--- config.mk ---
export PLATFORM = asap7
export DESIGN_NAME = csr_trap_seq
export DESIGN_NICKNAME = d
export VERILOG_FILES = /design/src/rtl/csr_trap_pkg.sv /design/src/rtl/csr_trap_seq_status_rmw.sv /design/src/rtl/csr_trap_seq.sv
export SDC_FILE = /design/constraint.sdc
export NUM_CORES = 1
export LEC_CHECK = 0
export ABC_CLOCK_PERIOD_IN_PS = 320
export BUFFER_PORTS_ARGS = -buffer_cell BUFx2_ASAP7_75t_R
export CORE_ASPECT_RATIO = 1.4
export CORE_MARGIN = 2.5
export CORE_UTILIZATION = 51
export CORNER = TC
export CTS_CLUSTER_DIAMETER = 10
export DETAILED_ROUTE_END_ITERATION = 6
export GPL_TIMING_DRIVEN = 0
export HOLD_SLACK_MARGIN = 5.0
export PLACE_DENSITY = 0.95
export REMOVE_ABC_BUFFERS = 1
export SETUP_SLACK_MARGIN = 50.0
export SLEW_MARGIN = 15
export SYNTH_ARGS = -nofsm -noshare
export SYNTH_HDL_FRONTEND = slang
export SYNTH_SLANG_ARGS = --single-unit
export TNS_END_PERCENT = 5
--- constraint.sdc ---
# times in ps, capacitances in fF
create_clock -name clk -period 320 [get_ports clk]
set_input_delay 0 -clock clk [delete_from_list [all_inputs] [get_ports clk]]
set_output_delay 0 -clock clk [all_outputs]
set_load 0.5 [all_outputs]
--- src/rtl/csr_trap_pkg.sv ---
// Shared constants, enums and the cause map for the CSR trap/return sequencer.
package csr_trap_pkg;

  localparam logic [11:0] CSR_MSTATUS = 12'h300;
  localparam logic [11:0] CSR_MTVEC   = 12'h305;
  localparam logic [11:0] CSR_MEPC    = 12'h341;
  localparam logic [11:0] CSR_MCAUSE  = 12'h342;

  localparam logic [31:0] CAUSE_ECALL   = 32'd11;
  localparam logic [31:0] CAUSE_EBREAK  = 32'd3;
  localparam logic [31:0] CAUSE_ILLEGAL = 32'd2;
  localparam logic [31:0] CAUSE_IRQ     = 32'h8000_0007;

  localparam int MSTATUS_MIE    = 3;
  localparam int MSTATUS_MPIE   = 7;
  localparam int MSTATUS_MPP_LO = 11;
  localparam int MSTATUS_MPP_HI = 12;

  typedef enum logic [1:0] {
    K_ECALL   = 2'd0,
    K_MRET    = 2'd1,
    K_EBREAK  = 2'd2,
    K_ILLEGAL = 2'd3
  } trap_kind_e;

  typedef enum logic [3:0] {
    S_IDLE, S_T_EPC, S_T_CAUSE, S_T_RDST, S_T_WRST, S_T_VEC,
    S_R_RDST, S_R_WRST, S_R_EPC, S_REDIR
  } state_e;

  function automatic logic [31:0] trap_cause(trap_kind_e k);
    case (k)
      K_ECALL:   return CAUSE_ECALL;
      K_EBREAK:  return CAUSE_EBREAK;
      K_ILLEGAL: return CAUSE_ILLEGAL;
      default:   return 32'd0;
    endcase
  endfunction

endpackage

--- src/rtl/csr_trap_seq_status_rmw.sv ---
// Combinational mstatus update for trap entry (is_ret=0) or mret (is_ret=1).
module csr_status_rmw
  import csr_trap_pkg::*;
#(
  parameter int DATA_WIDTH = 32
) (
  input  logic [DATA_WIDTH-1:0] old_status,
  input  logic                  is_ret,
  output logic [DATA_WIDTH-1:0] new_status
);

  always_comb begin
    new_status = old_status;
    new_status[MSTATUS_MPP_HI:MSTATUS_MPP_LO] = 2'b11;
    if (is_ret) begin
      new_status[MSTATUS_MIE]  = old_status[MSTATUS_MPIE];
      new_status[MSTATUS_MPIE] = 1'b1;
    end else begin
      new_status[MSTATUS_MPIE] = old_status[MSTATUS_MIE];
      new_status[MSTATUS_MIE]  = 1'b0;
    end
  end

endmodule

--- src/rtl/csr_trap_seq.sv ---
// Trap/return sequencer owning the CSR file ports; pipeline passes through when idle.
// Optional level-sensitive interrupt entry is enabled by defining CSR_TRAP_IRQ_EN.
module csr_trap_seq
  import csr_trap_pkg::*;
#(
  parameter int DATA_WIDTH = 32,
  parameter int CSR_AW     = 12
) (
  input  logic                  clk,
  input  logic                  rst_n,
`ifdef CSR_TRAP_IRQ_EN
  input  logic                  irq,
`endif
  input  logic                  trap_valid,
  output logic                  trap_ready,
  input  logic [1:0]            trap_kind,
  input  logic [DATA_WIDTH-1:0] trap_pc,
  input  logic                  pipe_wen,
  input  logic [CSR_AW-1:0]     pipe_waddr,
  input  logic [DATA_WIDTH-1:0] pipe_wdata,
  input  logic [CSR_AW-1:0]     pipe_raddr,
  output logic [DATA_WIDTH-1:0] pipe_rdata,
  output logic                  pipe_stall,
  output logic                  csr_wen,
  output logic [CSR_AW-1:0]     csr_waddr,
  output logic [DATA_WIDTH-1:0] csr_wdata,
  output logic [CSR_AW-1:0]     csr_raddr,
  input  logic [DATA_WIDTH-1:0] csr_rdata,
  output logic                  redirect_valid,
  output logic [DATA_WIDTH-1:0] redirect_pc,
  output logic                  busy
);

  localparam logic [CSR_AW-1:0] A_MSTATUS = CSR_AW'(CSR_MSTATUS);
  localparam logic [CSR_AW-1:0] A_MTVEC   = CSR_AW'(CSR_MTVEC);
  localparam logic [CSR_AW-1:0] A_MEPC    = CSR_AW'(CSR_MEPC);
  localparam logic [CSR_AW-1:0] A_MCAUSE  = CSR_AW'(CSR_MCAUSE);

  state_e                state;
  logic [DATA_WIDTH-1:0] pc_q, cause_q, status_q, target_q, status_new;
  logic                  irq_take;

  csr_status_rmw #(.DATA_WIDTH(DATA_WIDTH)) u_rmw (
    .old_status (status_q),
    .is_ret     (state == S_R_WRST),
    .new_status (status_new)
  );

`ifdef CSR_TRAP_IRQ_EN
  // Shadow MIE tracks every MSTATUS write that reaches the CSR file, from either source.
  logic shadow_mie;
  always_ff @(posedge clk or negedge rst_n) begin
    if (!rst_n) shadow_mie <= 1'b0;
    else if (csr_wen && csr_waddr == A_MSTATUS) shadow_mie <= csr_wdata[MSTATUS_MIE];
  end
  assign irq_take = irq & shadow_mie & ~trap_valid;
`else
  assign irq_take = 1'b0;
`endif

  always_ff @(posedge clk or negedge rst_n) begin
    if (!rst_n) begin
      state    <= S_IDLE;
      pc_q     <= '0;
      cause_q  <= '0;
      status_q <= '0;
      target_q <= '0;
    end else begin
      case (state)
        S_IDLE: begin
          if (trap_valid) begin
            pc_q    <= trap_pc;
            cause_q <= DATA_WIDTH'(trap_cause(trap_kind_e'(trap_kind)));
            state   <= (trap_kind_e'(trap_kind) == K_MRET) ? S_R_RDST : S_T_EPC;
          end else if (irq_take) begin
            pc_q    <= trap_pc;
            cause_q <= DATA_WIDTH'(CAUSE_IRQ);
            state   <= S_T_EPC;
          end
        end
        S_T_EPC:   state <= S_T_CAUSE;
        S_T_CAUSE: state <= S_T_RDST;
        S_T_RDST: begin
          status_q <= csr_rdata;
          state    <= S_T_WRST;
        end
        S_T_WRST:  state <= S_T_VEC;
        S_T_VEC: begin
          target_q <= {csr_rdata[DATA_WIDTH-1:2], 2'b00};
          state    <= S_REDIR;
        end
        S_R_RDST: begin
          status_q <= csr_rdata;
          state    <= S_R_WRST;
        end
        S_R_WRST:  state <= S_R_EPC;
        S_R_EPC: begin
          target_q <= csr_rdata;
          state    <= S_REDIR;
        end
        default:   state <= S_IDLE;
      endcase
    end
  end

  assign trap_ready = (state == S_IDLE);
  assign busy       = (state != S_IDLE);

  always_comb begin
    csr_wen        = 1'b0;
    csr_waddr      = '0;
    csr_wdata      = '0;
    csr_raddr      = '0;
    pipe_rdata     = '0;
    pipe_stall     = 1'b1;
    redirect_valid = 1'b0;
    redirect_pc    = '0;
    case (state)
      S_IDLE: begin
        // Gated by rst_n so nothing lands in the CSR file while reset is held.
        csr_wen    = pipe_wen & rst_n;
        csr_waddr  = pipe_waddr;
        csr_wdata  = pipe_wdata;
        csr_raddr  = pipe_raddr;
        pipe_rdata = csr_rdata;
        pipe_stall = 1'b0;
      end
      S_T_EPC: begin
        csr_wen   = 1'b1;
        csr_waddr = A_MEPC;
        csr_wdata = pc_q;
      end
      S_T_CAUSE: begin
        csr_wen   = 1'b1;
        csr_waddr = A_MCAUSE;
        csr_wdata = cause_q;
      end
      S_T_RDST, S_R_RDST: csr_raddr = A_MSTATUS;
      S_T_WRST, S_R_WRST: begin
        csr_wen   = 1'b1;
        csr_waddr = A_MSTATUS;
        csr_wdata = status_new;
      end
      S_T_VEC: csr_raddr = A_MTVEC;
      S_R_EPC: csr_raddr = A_MEPC;
      S_REDIR: begin
        redirect_valid = 1'b1;
        redirect_pc    = target_q;
      end
      default: ;
    endcase
  end

endmodule

After elaboration in Yosys (flattened, before gate mapping) --
Index checks and enable logic that the tools add are counted.
Word-level totals: register bits after elaboration 132, input bits 126, output and inout bits 125, word-level logic and storage cells 45
Operators by class: equal/unequal tests 13, muxes and demuxes 17, bitwise operators 1, reductions and logical operators 9
Operators with widths (count):
- 32-bit two-way mux | 4
- 32-bit case mux with 4 select lines | 1
- 12-bit case mux with 4 select lines | 2
- 32-bit case mux with 2 select lines | 1
- 4-bit case mux with 8 select lines | 1
- 4-bit by 3-bit equality test with 1-bit output, second input constant | 4
- 4-bit case mux with 3 select lines | 1
- 4-bit by 2-bit equality test with 1-bit output, second input constant | 2
- 4-bit equality test, second input constant | 2
- 2-bit OR reduction | 3
- 2-bit equality test, second input constant | 2
- 4-bit by 1-bit equality test with 1-bit output, second input constant | 1
- 4-bit zero test | 1
- 1-bit two-way mux | 4
- 4-bit two-way mux | 1
- 4-bit nonzero test | 1
- 4-bit OR reduction | 1
- 3-bit two-way mux | 1
- 2-bit by 1-bit equality test with 1-bit output, second input constant | 1
- 2-bit zero test | 1
- 2-bit != test, second input constant | 1
- 1-bit case mux with 2 select lines | 1
- 2-bit AND reduction | 1
- 2-bit nonzero test | 1
- 1-bit bitwise AND | 1

Logic depth before layout (Yosys ltp) --
Gate-level depths: netlist (run 1).
word-level depth 4, mapped depth 7, depth with buffers taken out 4

Hierarchy --
A second synthesis (run 1) with hierarchy kept.
Second synthesis, totals: cells, all modules 655, area total of the unflattened synthesis 86.736 um^2
Modules (own cells, without submodules):
- csr_trap_seq | times used 1, cells an instance 622, area an instance 84.331 um^2, sequential area each 39.045 um^2
- csr_status_rmw | times used 1, cells an instance 33, area an instance 2.406 um^2, sequential area each 0.000 um^2

Worst setup path after synthesis (run 1) --
Ideal clock, no wire load.
path kind register to register, start point reg state[1], end point reg target_q[24], library setup time 18.7 ps, arrival time 232.2 ps, data required time 301.3 ps, slack 69.1 ps, cell stages (with the launch flop) 6, buffers on the path 1, clock period less this slack 250.9 ps, cells stage by stage DFFASRHQNx1 INVx3 OR4x2 NAND2x2 BUFx6f AO21x2
On the way: cells in the longest elaborated chain, start to end 2, elaborated cells between the ends (all ways) 3, those cells by class 2 x eq/ne; 1 x reduce/logical
Ends and longest elaborated chain:
- from (decl) | line csr_trap_seq.sv:39 | state_e state;
- from (signal assigned) | line csr_trap_seq.sv:74 | state <= (trap_kind_e'(trap_kind) == K_MRET) ? S_R_RDST : S_T_EPC;
- 4-bit equality test or 4-bit by 3-bit equality test with 1-bit output (tied branches) | line csr_trap_seq.sv:69 | case (state)
- 2-bit nonzero test (no line) (*)
- to (signal assigned) | line csr_trap_seq.sv:89 | target_q <= {csr_rdata[DATA_WIDTH-1:2], 2'b00};
- to (signal assigned) | line csr_trap_seq.sv:98 | target_q <= csr_rdata;
- to (decl) | line csr_trap_seq.sv:40 | logic [DATA_WIDTH-1:0] pc_q, cause_q, status_q, target_q, status_new;
Every way passes the cells marked *; elsewhere a longest branch is shown, timed or not. A chain may end at the register's enable or synchronous reset.

Worst setup path in the final report (run 1) --
start point reg state[1], end point reg cause_q[0]
On the way: cells in the longest elaborated chain, start to end 2
Ends and longest elaborated chain:
- 4-bit zero test | line csr_trap_seq.sv:69
- 2-bit AND reduction (no line)
- to (signal assigned) | line csr_trap_seq.sv:73 | cause_q <= DATA_WIDTH'(trap_cause(trap_kind_e'(trap_kind)));
- to (signal assigned) | line csr_trap_seq.sv:77 | cause_q <= DATA_WIDTH'(CAUSE_IRQ);
- to (decl) | line csr_trap_seq.sv:40
No other way between the ends.

==> results.md, run 1 <==
- Mapped Avg Cell Area: between 0.1 and 0.15 um2
- Sink Count: 101
- Gpl congestion: 0.547
- Clk pwr share: under 10%
- I/O Pins: 251
- WP buf/inv: 5
- Net Sw Frac: about two fifths
- DP Area: between 100 and 150 um2
- Top delay family on crit path: simple AND/OR/NAND/NOR gates
- Worst Setup Slack post-DPL: -127 ps
- Slew margin rel.: a little over two fifths
- First-pass DRT Iterations: 4
- ANT nets after route: 0
- Final hold viol count: 0
- Placeable Area: 159 um2
- Cell count along the critical path: 9
- Design area: between 100 and 150 um2
- Starting Density: 52.2%
- First-pass GRT wire length: 5.26 mm
- H-tree Lvls: 3
- Port Buffers: 250
- Outcome: finished with violations
- Part of the power in registers: between 20% and 30%
- Critical path origin: state[1]
- P_sw: around 1.1 mW
- DRC violations left: 0
- Total Routing Usage GR: 13.4%
- Worst-Skew Late Latency: 67 ps
- Min cycle time layout: 357 ps
- Maximum vdd ir drop: 0.0129 V
- Fin worst setup slack: -37.0 ps
- R2R setup slack: -37 ps
- Failing checks: setup timing
- GR Layer Usage M3: 28.5%
- Vias in the first global route: 8718
- Antenna Cells: 0
- Worst-Margin Slew: ~180 ps
- Nets: about 1400
- Crit path cell chain: BUFx3 -> BUFx6f -> AND4x2 -> BUFx6f -> BUFx12f -> BUFx12f -> NAND2x2 -> NAND2x1 -> OA21x2
- R2r endpoint: cause_q[0]
- Compound-Gate Fraction of Synth Area: around a fifth
- CP startpoint kind: flip-flop
- Clock Skews: slightly below 6 ps
- P&R area growth vs syn: 65.3%
- Worst EP required: 367 ps
- Netlist cell types: 29
- Pwr Density: between 20000 and 25000 nW/um2
- Clk buf depth: 2
- Achievable Freq: 2800 MHz
- Vias: 9756
- Area share of fa/ha/maj cells after synthesis: 0%
- Setup crit end kind: flip-flop
- Synth Register Bits: 101
- CTS buffer count: 9
- Grt peak-use layer: M3
- Crit path max fanout: 35
- RSZ-0062 raised after global routing: true
- Final WL: ~4.0 mm
- CP Class: flip-flop to flip-flop
- Comb power frac: 67.2%
- Combinational family with the most area after synthesis: simple AND/OR/NAND/NOR gates
- Post-synthesis xor/xnor area fraction: less than 1%
- R2R Path Start: state[1]
- # setup viols final: 138
- Initial detailed-routing violation count: 239
- Leakage power: between 100 and 150 nW
- Die Width: between 15 and 20 um
- Share of cells above drive strength 1: between 50% and 60%
- Largest net degree at the start of global routing: 51
- Mapped Cells: 614
- Slowest CP cell: DFFASRHQNx1
- Final worst path period share: 112%
- Max incr delay on CP: 68 ps
- HPWL Detailed: a little under 2 mm
- Internal Power: around 1.7 mW
- Crit path DAT: 405 ps
- CTS root buffer: BUFx4
- Worst R2R Path Depth: 9
- GR Util M2: between 20% and 30%
- Maxcap violations: 0
- # rows: 55
- Grt ovf: 0
- Die Footprint: 317 um2
- M4 Usage GRT: 6.17%
- Final Slew Violations: 0
- CTS tree: done
- Yosys warnings: 1
- Register area share after synthesis: a little under half
- TNS Setup: -2084 ps
- Reg clk slew, reported paths: 32 ps
- Post-synthesis simple-gate area fraction: 21.9%
- Hold Crit Class: input port to asynchronous set/reset pin
- Vias/cell: 7.23
- Synthesized area: 82.9 um2
- Height of the die: approximately 20 um
- Wirelength per Cell: 2.96 um
stage by stage:
step	utilization [%]	power [mW]	hold WS [ps]	std cells
detailed placement	67.4	2.06	0.726	1040
CTS	83.1	2.54	-3.13	1330
global placement	65.5	1.85	25.6	1023
floorplan	-	1.62	-21.2	663
finish	86.3	2.79	7.02	1350
global route	86.3	2.85	5.52	1350
cell usage after synthesis, drive strengths merged:
| cell | number | area (um2) |
|---|---|---|
| AO21 | 105 | 9.61 |
| DFFASRHQN | 101 | 38.3 |
| INV | 101 | 4.45 |
| AND3 | 73 | 6.39 |
| NOR2 | 69 | 6.04 |
| AND2 | 52 | 4.55 |
| BUF | 51 | 4.69 |
| AO222 | 28 | 4.90 |
| OA21 | 8 | 0.816 |
| AO221 | 5 | 0.729 |
| NAND2 | 4 | 0.467 |
| AND4 | 2 | 0.204 |
| AO32 | 2 | 0.233 |
| OA211 | 2 | 0.233 |
| OAI22 | 2 | 0.292 |
| OR3 | 2 | 0.175 |
| OR4 | 2 | 0.219 |
| AOI21 | 1 | 0.117 |
| OR2 | 1 | 0.0875 |
| TIEHI | 1 | 0.0437 |
| XNOR2 | 1 | 0.175 |
| XOR2 | 1 | 0.160 |
repair_timing:
item / 4_1_cts / 5_1_grt
gates resized for setup: 51 / 92
cloned: 13 / 4
hold buffers: 222 / 12
setup buffers: 41 / 4
pin swaps: 13 / 77
endpoints found under the setup margin: 222 / 219
endpoints found under the hold margin: 200 / 12
worst max-delay path by stage:
| stage | end | slack [ps] |
|---|---|---|
| after floorplan | cause_q[0] | -304 |
| after global placement | cause_q[0] | -458 |
| after global routing | csr_wdata[26] | -38 |
| final | cause_q[0] | -37 |
| after detailed placement | csr_raddr[8] | -127 |
| after CTS | csr_wdata[10] | -17 |
sequential cells by signal, summed over array words and instances, names as in the netlist:
name      flops
cause_q       3
pc_q         32
state         4
status_q     30
target_q     32
worst reg2reg max path: cells and delay by family, from the launching register on:
| kind | cells | stage delay (ps) |
|---|---|---|
| compound gates | 1 | 29 |
| simple gates | 3 | 134 |
| flops | 1 | 68 |
| buf+inv | 5 | 107 |
power groups by stage:
stage / clock network, mW / registers [mW] / logic [mW]
3_3_place_gp: 0 / 0.750 / 1.10
3_5_place_dp: 0 / 0.753 / 1.31
2_1_floorplan: 0 / 0.739 / 0.880
6_report: 0.185 / 0.729 / 1.88
4_1_cts: 0.181 / 0.715 / 1.64
5_1_grt: 0.192 / 0.734 / 1.92
cell usage in the layout, fill, tap and decap left out, types with 29 or more instances in the layout:
master / Yosys / routed
BUFx2: 22 / 432
DFFASRHQNx1: 101 / 101
TIEHIx1: 1 / 101
INVx1: 100 / 97
AO21x1: 76 / 76
AND3x1: 73 / 70
BUFx3: 18 / 69
NOR2x1: 69 / 66
AND2x2: 52 / 45
BUFx6f: 8 / 30
AO21x2: 29 / 29
cells by family after synthesis:
group,count (synthesis)
and+or+nand+nor,205
AOI/OAI and AO/OA,153
buffers and inverters,152
DFF,101
xor gates and xnor gates,2
other,1
per-layer routing:
metal,vias to the layer above,part of all wire [%],routed length [um]
M3,1334,50,1980
M6,2,0.025,1
M7,-,0,0
M5,4,10,411
M4,291,17,679
M2,4938,23,916
M1,3187,-,-
layout make-up:
cell class | instances | area, um2
Tap cell | 110 | 3.21
Fill cell | 501 | 21.8
Sequential cell | 101 | 38.3
Multi-Input combinational cell | 369 | 37.7
Tie cell | 101 | 4.42
Clock buffer | 10 | 0.991
Timing Repair Buffer | 554 | 47.6
Clock inverter | 4 | 0.321
Inverter | 101 | 4.52
Note: power is estimated with default switching activity, not from simulation.
==> run 2, diff against run 1 <==
==> constraint.sdc (replaced) <==
# times in ps, capacitances in fF
create_clock -name clk -period 320 [get_ports clk]
set_input_delay 32 -clock clk [delete_from_list [all_inputs] [get_ports clk]]
set_output_delay 32 -clock clk [all_outputs]
set_load 0.5 [all_outputs]
==> run 2 against run 1 <==
Effect of this change: the flow still finishes with violations (setup timing); global-route usage is 1.4 points lower; first-iteration DRC count decreased by 14%; total power fell by 2.9%; hold slack better by 1.1 ps; core utilization down 6.1 points; design area shrank 7.1%; final cell count down 10%; sequential share of layout area rose by 2.1 points; die area stayed put.
==> results.md, run 2 (synthesized netlist as in run 1, its figures left out) <==
- Outcome: finished with violations
- Failing checks: setup timing
- Height of the die: 20.1 um (unchanged)
- CTS buffer count: 9 (unchanged)
- Port Buffers: 250 (unchanged)
- Area of the multi-input gates: 38.5 um2 (+2.3%)
- Maximum vdd ir drop: 0.0123 V (-5.0%)
- Internal Power: 1.67 mW (-1.9%)
- Final hold viol count: 0 (unchanged)
- Share of cells above drive strength 1: 53.7% (-3.9 points)
- Reg clk slew, reported paths: 32 ps (about the same)
- Initial detailed-routing violation count: 206 (-14%)
- Worst-Margin Slew: 174 ps (-5.37 ps)
- Gpl congestion: 0.547 (unchanged)
- First-pass GRT wire length: 4.74 mm (-9.9%)
- Total Routing Usage GR: 12.1% (-1.4 points)
- Crit path cell chain: BUFx3 -> BUFx6f -> AND4x2 -> BUFx6f -> BUFx12f -> BUFx12f -> BUFx12f -> AO222x2 -> BUFx3
- Worst-Skew Late Latency: 67 ps (about the same)
- TNS Setup: -6277 ps (-4193 ps)
- # setup viols final: 162 (+17%)
- FILL cells: 568 (+13%)
- CP Class: flip-flop to output port
- Min cycle time layout: 387 ps (+30.0 ps)
- I/O Pins: 251 (unchanged)
- H-tree Lvls: 3 (unchanged)
- Die Width: 15.8 um (unchanged)
- Vias: 8643 (-11%)
- Leakage power: 109 nW (-9.5%)
- Placed cells: 1040 (unchanged)
- Register Area: 38.3 um2 (unchanged)
- Starting Density: 52.2% (unchanged)
- Worst EP required: 288 ps (-79 ps)
- CTS root buffer: BUFx4
- Sink Count: 101 (unchanged)
- Top delay family on crit path: buffers and inverters
- CTS tree: done
- Part of the power in registers: 27.1% (+1.0 points)
- P_sw: 1.04 mW (-4.4%)
- ANT nets after route: 0 (unchanged)
- Final worst path period share: 121% (+9.4 points)
- Maxcap violations: 0 (unchanged)
- # rows: 55 (unchanged)
- CP startpoint kind: flip-flop
- Nets: 1225 (-10%)
- Die Footprint: 317 um2 (unchanged)
- HPWL Detailed: 1.94 mm (unchanged)
- Grt ovf: 0 (unchanged)
- DRC violations left: 0 (unchanged)
- Fin worst setup slack: -67.1 ps (-30.0 ps)
- Crit path DAT: 355 ps (-49 ps)
- Clk pwr share: 6.8% (+0.2 points)
- Vias/cell: 7.13 (-1.3%)
- Fin util: 80.1% (-6.1 points)
- First-pass DRT Iterations: 4 (unchanged)
- Slowest CP cell: DFFASRHQNx1
- Comb power frac: 66.1% (-1.1 points)
- WP buf/inv: 7 (+2)
- Max incr delay on CP: 73 ps (+5 ps)
- Placeable Area: 159 um2 (unchanged)
- P&R area growth vs syn: 53.6%
- Vias in the first global route: 7947 (-8.8%)
- Most common cell after layout, fill and taps aside: BUFx2
- RSZ-0062 raised after global routing: true
- Wirelength per Cell: 2.77 um (-6.5%)
- Biggest registers after layout: pc_q x32, target_q x32, status_q x30
- Antenna Cells: 0 (unchanged)
- Final Slew Violations: 0 (unchanged)
- Clock Skews: 6.45 ps (+0.609 ps)
- Pwr Density: 21300 nW/um2 (+4.5%)
- Cell mode on critical path: BUFx12f
- Setup crit end kind: output port
- Commonest non-fill, non-tap cells in the layout: BUFx2 (298), DFFASRHQNx1 (101), TIEHIx1 (101), INVx1 (97), BUFx3 (78)
- Achievable Freq: 2580 MHz (-7.8%)
- Crit path max fanout: 8 (-77%)
- Slew margin rel.: 45.6% (+1.7 points)
- Hold Crit Class: input port to asynchronous set/reset pin
- Final WL: 3.35 mm (-16%)
- Clk buf depth: 2 (unchanged)
- Largest net degree at the start of global routing: 51 (unchanged)
- Net Sw Frac: 38.2% (-0.60 points)
- Final Non-Filler Cells: 1212 (-10%)
run 2: cell count changes in the layout (fill, tap and decap cells not counted), sizes merged:
cell | previous run | this run
BUF | 564 | 428
AND3 | 78 | 77
NAND2 | 7 | 6
run 2: power groups by stage:
stage	Sequential, mW	Clock, mW	Combinational (mW)
after CTS	0.727	0.181	1.73
final	0.735	0.184	1.79
after floorplan	0.739	0	0.880
after global placement	0.750	0	1.10
after detailed placement	0.753	0	1.31
after global routing	0.742	0.193	1.85
run 2: what timing repair did:
item	CTS	global route
cloned	12	0
pin swaps	79	25
setup buffers	38	0
hold buffers	98	10
setup endpoints to repair	222	218
endpoints found under the hold margin	197	11
resized for setup	146	8
run 2: layout make-up:
cell class	instances	area share [%]
sequential	101	30.1
clock inverter	4	0.252
tap	110	2.52
timing repair buffer	418	29.0
inverter	101	3.55
tie	101	3.47
clock buffer	10	0.779
multi-input combinational	367	30.3
run 2: final timing paths:
check | start | endpoint | slack (ps) | depth (start not counted)
max in group asynchronous | rst_n | status_q[23] | 239 | 5
worst max-delay path | state[1] | csr_wdata[23] | -67 | 9
min in group clk | trap_pc[18] | pc_q[18] | 8 | 4
worst min-delay path | rst_n | pc_q[3] | 8 | 4
worst min register to register | cause_q[1] | cause_q[1] | 59 | 1
worst max register to register | state[1] | cause_q[0] | -51 | 10
run 2: stage by stage:
step | area, um2 | worst slack, ps | hold WS, ps | power (mW)
after detailed placement | 107 | -159 | 32.7 | 2.06
after CTS | 126 | -48.4 | 5.19 | 2.64
after global routing | 127 | -72.1 | 5.10 | 2.78
after floorplan | 82.5 | -304 | 10.8 | 1.62
after global placement | 104 | -458 | 57.6 | 1.85
final | 127 | -67.1 | 8.16 | 2.71
run 2: per-layer routing:
metal | routed length (um) | GRT usage [%] | up-vias
M1 | - | - | 2909
M2 | 797 | 21.1 | 4416
M3 | 1650 | 25.0 | 1076
M4 | 573 | 5.91 | 240
M5 | 330 | 7.00 | 2
M6 | 0 | 0 | 0
M7 | 0 | 0 | -
run 2: worst min-delay path, delay by kind of cell:
family | cells | cell delay [ps]
buffers and inverters | 4 | 77
==> run 3, diff against run 2 <==
Settings changed: CORE_MARGIN 2.5 to default, PLACE_DENSITY 0.95 to 0.94, SYNTH_HIERARCHICAL from default to 1, SYNTH_MINIMUM_KEEP_SIZE from default to 0.
==> run 3 against run 2 <==
Effect of this change: the flow still finishes with violations (setup timing); final cell count is essentially flat; register-to-register slack gained 56 ps; routed wire length shrank 17%; fmax grew 9.4%; sequential share of layout area grew 0.50 points; total power shrank 5.5%; global-route usage grew 2.4 points; critical path type unchanged; critical endpoint is now csr_wdata[18]; largest cell class is now registers; largest power group unchanged.
==> results.md, run 3 <==
- P_sw: 0.952 mW (-8.2%)
- Vias in the first global route: 7795 (-1.9%)
- Biggest registers after layout: pc_q x32, target_q x32, status_q x30
- I/O Pins: 251 (unchanged)
- Clk pwr share: 7.6% (+0.8 points)
- HPWL Detailed: 1.58 mm (-18%)
- H-tree Lvls: 3 (unchanged)
- Yosys warnings: 33 (+32)
- Hold path start: csr_rdata[6]
- Hold Crit Class: input port to flip-flop
- Grt ovf: 0 (unchanged)
- Clk buf depth: 2 (unchanged)
- Min cycle time layout: 354 ps (-33.4 ps)
- Hold slack final: 8.77 ps (+0.618 ps)
- Largest net degree at the start of global routing: 41 (-20%)
- DRC violations left: 0 (unchanged)
- Vias/cell: 6.78 (-4.9%)
- Crit path DAT: 322 ps (-33 ps)
- Pwr Density: 20500 nW/um2 (-4.0%)
- DP Area: 107 um2 (about the same)
- Final Slew Violations: 0 (unchanged)
- Vias: 8222 (-4.9%)
- Worst-Margin Slew: 169 ps (-5.12 ps)
- Comb power frac: 64.3% (-1.8 points)
- Placeable Area: 165 um2 (+3.9%)
- CTS root buffer: BUFx4
- Die Width: 12.9 um (-18%)
- # setup viols final: 110 (-32%)
- Outcome: finished with violations
- Placed cells: 1046 (+0.58%)
- Gpl congestion: 0.535 (-2.1%)
- Fin worst setup slack: -33.7 ps (+33.4 ps)
- Initial detailed-routing violation count: 186 (-9.7%)
- Final worst path period share: 111% (-10 points)
- Port Buffers: 250 (unchanged)
- Crit path max fanout: 8 (unchanged)
- CTS buffer count: 9 (unchanged)
- Starting Density: 51.9% (-0.32 points)
- CP startpoint kind: flip-flop
- CTS tree: done
- Total power: 2.56 mW (-5.5%)
- Final WL: 2.79 mm (-17%)
- Design area: 125 um2 (-1.7%)
- Maximum vdd ir drop: 0.0141 V (+15%)
- Share of cells above drive strength 1: 52.0% (-1.7 points)
- RSZ-0062 raised after global routing: true
- Final Non-Filler Cells: 1213 (+0.083%)
- Fin util: 75.9% (-4.3 points)
- First-pass GRT wire length: 4.09 mm (-14%)
- Sink Count: 101 (unchanged)
- Mapped Cells: 647 (+5.4%)
- Internal Power: 1.61 mW (-3.9%)
- Maxcap violations: 0 (unchanged)
- First-pass DRT Iterations: 4 (unchanged)
- Commonest non-fill, non-tap cells in the layout: BUFx2 (312), TIEHIx1 (103), INVx1 (101), DFFASRHQNx1 (101), AO21x1 (76)
- P&R area growth vs syn: 46.3%
- Wirelength per Cell: 2.30 um (-17%)
- Clock Skews: 5.26 ps (-1.19 ps)
- Achievable Freq: 2830 MHz (+9.4%)
- Synthesized area: 85.5 um2 (+3.2%)
- Critical path origin: state[1]
- Height of the die: 17.3 um (-14%)
- Worst EP required: 288 ps (about the same)
- Most common cell after layout, fill and taps aside: BUFx2
- Die Footprint: 224 um2 (-29%)
- Antenna Cells: 0 (unchanged)
- Net Sw Frac: 37.2% (-1.1 points)
- ANT nets after route: 0 (unchanged)
- Leakage power: 107 nW (-1.4%)
- Setup crit end kind: output port
- Slew margin rel.: 47.2% (+1.6 points)
- # rows: 56 (+1.8%)
- Mapped Avg Cell Area: 0.132 um2 (-2.0%)
- Failing checks: setup timing
- Worst-Skew Late Latency: 67 ps (about the same)
- R2R Path Start: state[3]
- Nets: 1224 (-0.082%)
- Part of the power in registers: 28.1% (+1.0 points)
- Reg clk slew, reported paths: 30 ps (-2 ps)
- CP Class: flip-flop to output port
- Total Routing Usage GR: 14.4% (+2.4 points)
- Final hold viol count: 0 (unchanged)
==> run 3: layout make-up <==
| type | count | area, um2 |
|---|---|---|
| fill | 645 | 39.8 |
| sequential | 101 | 38.3 |
| multi-input combinational | 365 | 37.0 |
| timing repair buffer | 414 | 36.0 |
| inverter | 104 | 4.67 |
| tie | 103 | 4.51 |
| tap | 112 | 3.27 |
| clock buffer | 11 | 1.20 |
| clock inverter | 3 | 0.262 |
==> run 3: layer usage <==
| layer | track usage [%] | wire, um |
|---|---|---|
| M2 | 28.1 | 749 |
| M3 | 31.1 | 1410 |
| M4 | 5.34 | 422 |
| M5 | 6.07 | 204 |
| M6 | 0 | 0 |
| M7 | 0 | 0 |
==> run 3: final timing paths <==
path / to / slack (ps) / depth (start not counted)
min: target_q[6] / 9 / 3
max reg2reg: cause_q[3] / 5 / 8
min reg2reg: cause_q[3] / 57 / 1
max: csr_wdata[18] / -34 / 5
max in group asynchronous: status_q[29] / 235 / 4
min in group asynchronous: target_q[4] / 11 / 4
==> run 3: timing repair <==
| item | CTS | global route |
|---|---|---|
| pin swaps | 38 | 26 |
| cloned | 11 | 0 |
| setup endpoints to repair | 223 | 214 |
| setup buffers | 35 | 0 |
| hold endpoints to repair | 130 | 7 |
| hold buffers | 100 | 7 |
| resized for setup | 93 | 29 |
==> run 3: critical path, cell delays in order, from the launching register on <==
cell         delay [ps]
DFFASRHQNx1          76
BUFx6f               31
AND2x4               25
OA211x2              47
AO222x2              50
BUFx3                20
==> run 3: per-stage QoR <==
step | TNS [ps] | setup slack (ps)
floorplan | -33576 | -387
global placement | -56706 | -570
global route | -2845 | -37.5
detailed placement | -10674 | -136
finish | -2172 | -33.7
CTS | -1831 | -26.4
==> run 3: power groups by stage <==
| stage | logic, mW | clock network (mW) | registers [mW] |
|---|---|---|---|
| 6_report | 1.65 | 0.193 | 0.721 |
| 5_1_grt | 1.70 | 0.204 | 0.728 |
| 4_1_cts | 1.58 | 0.195 | 0.717 |
| 3_5_place_dp | 1.28 | 0 | 0.753 |
| 3_3_place_gp | 1.07 | 0 | 0.749 |
| 2_1_floorplan | 0.877 | 0 | 0.736 |
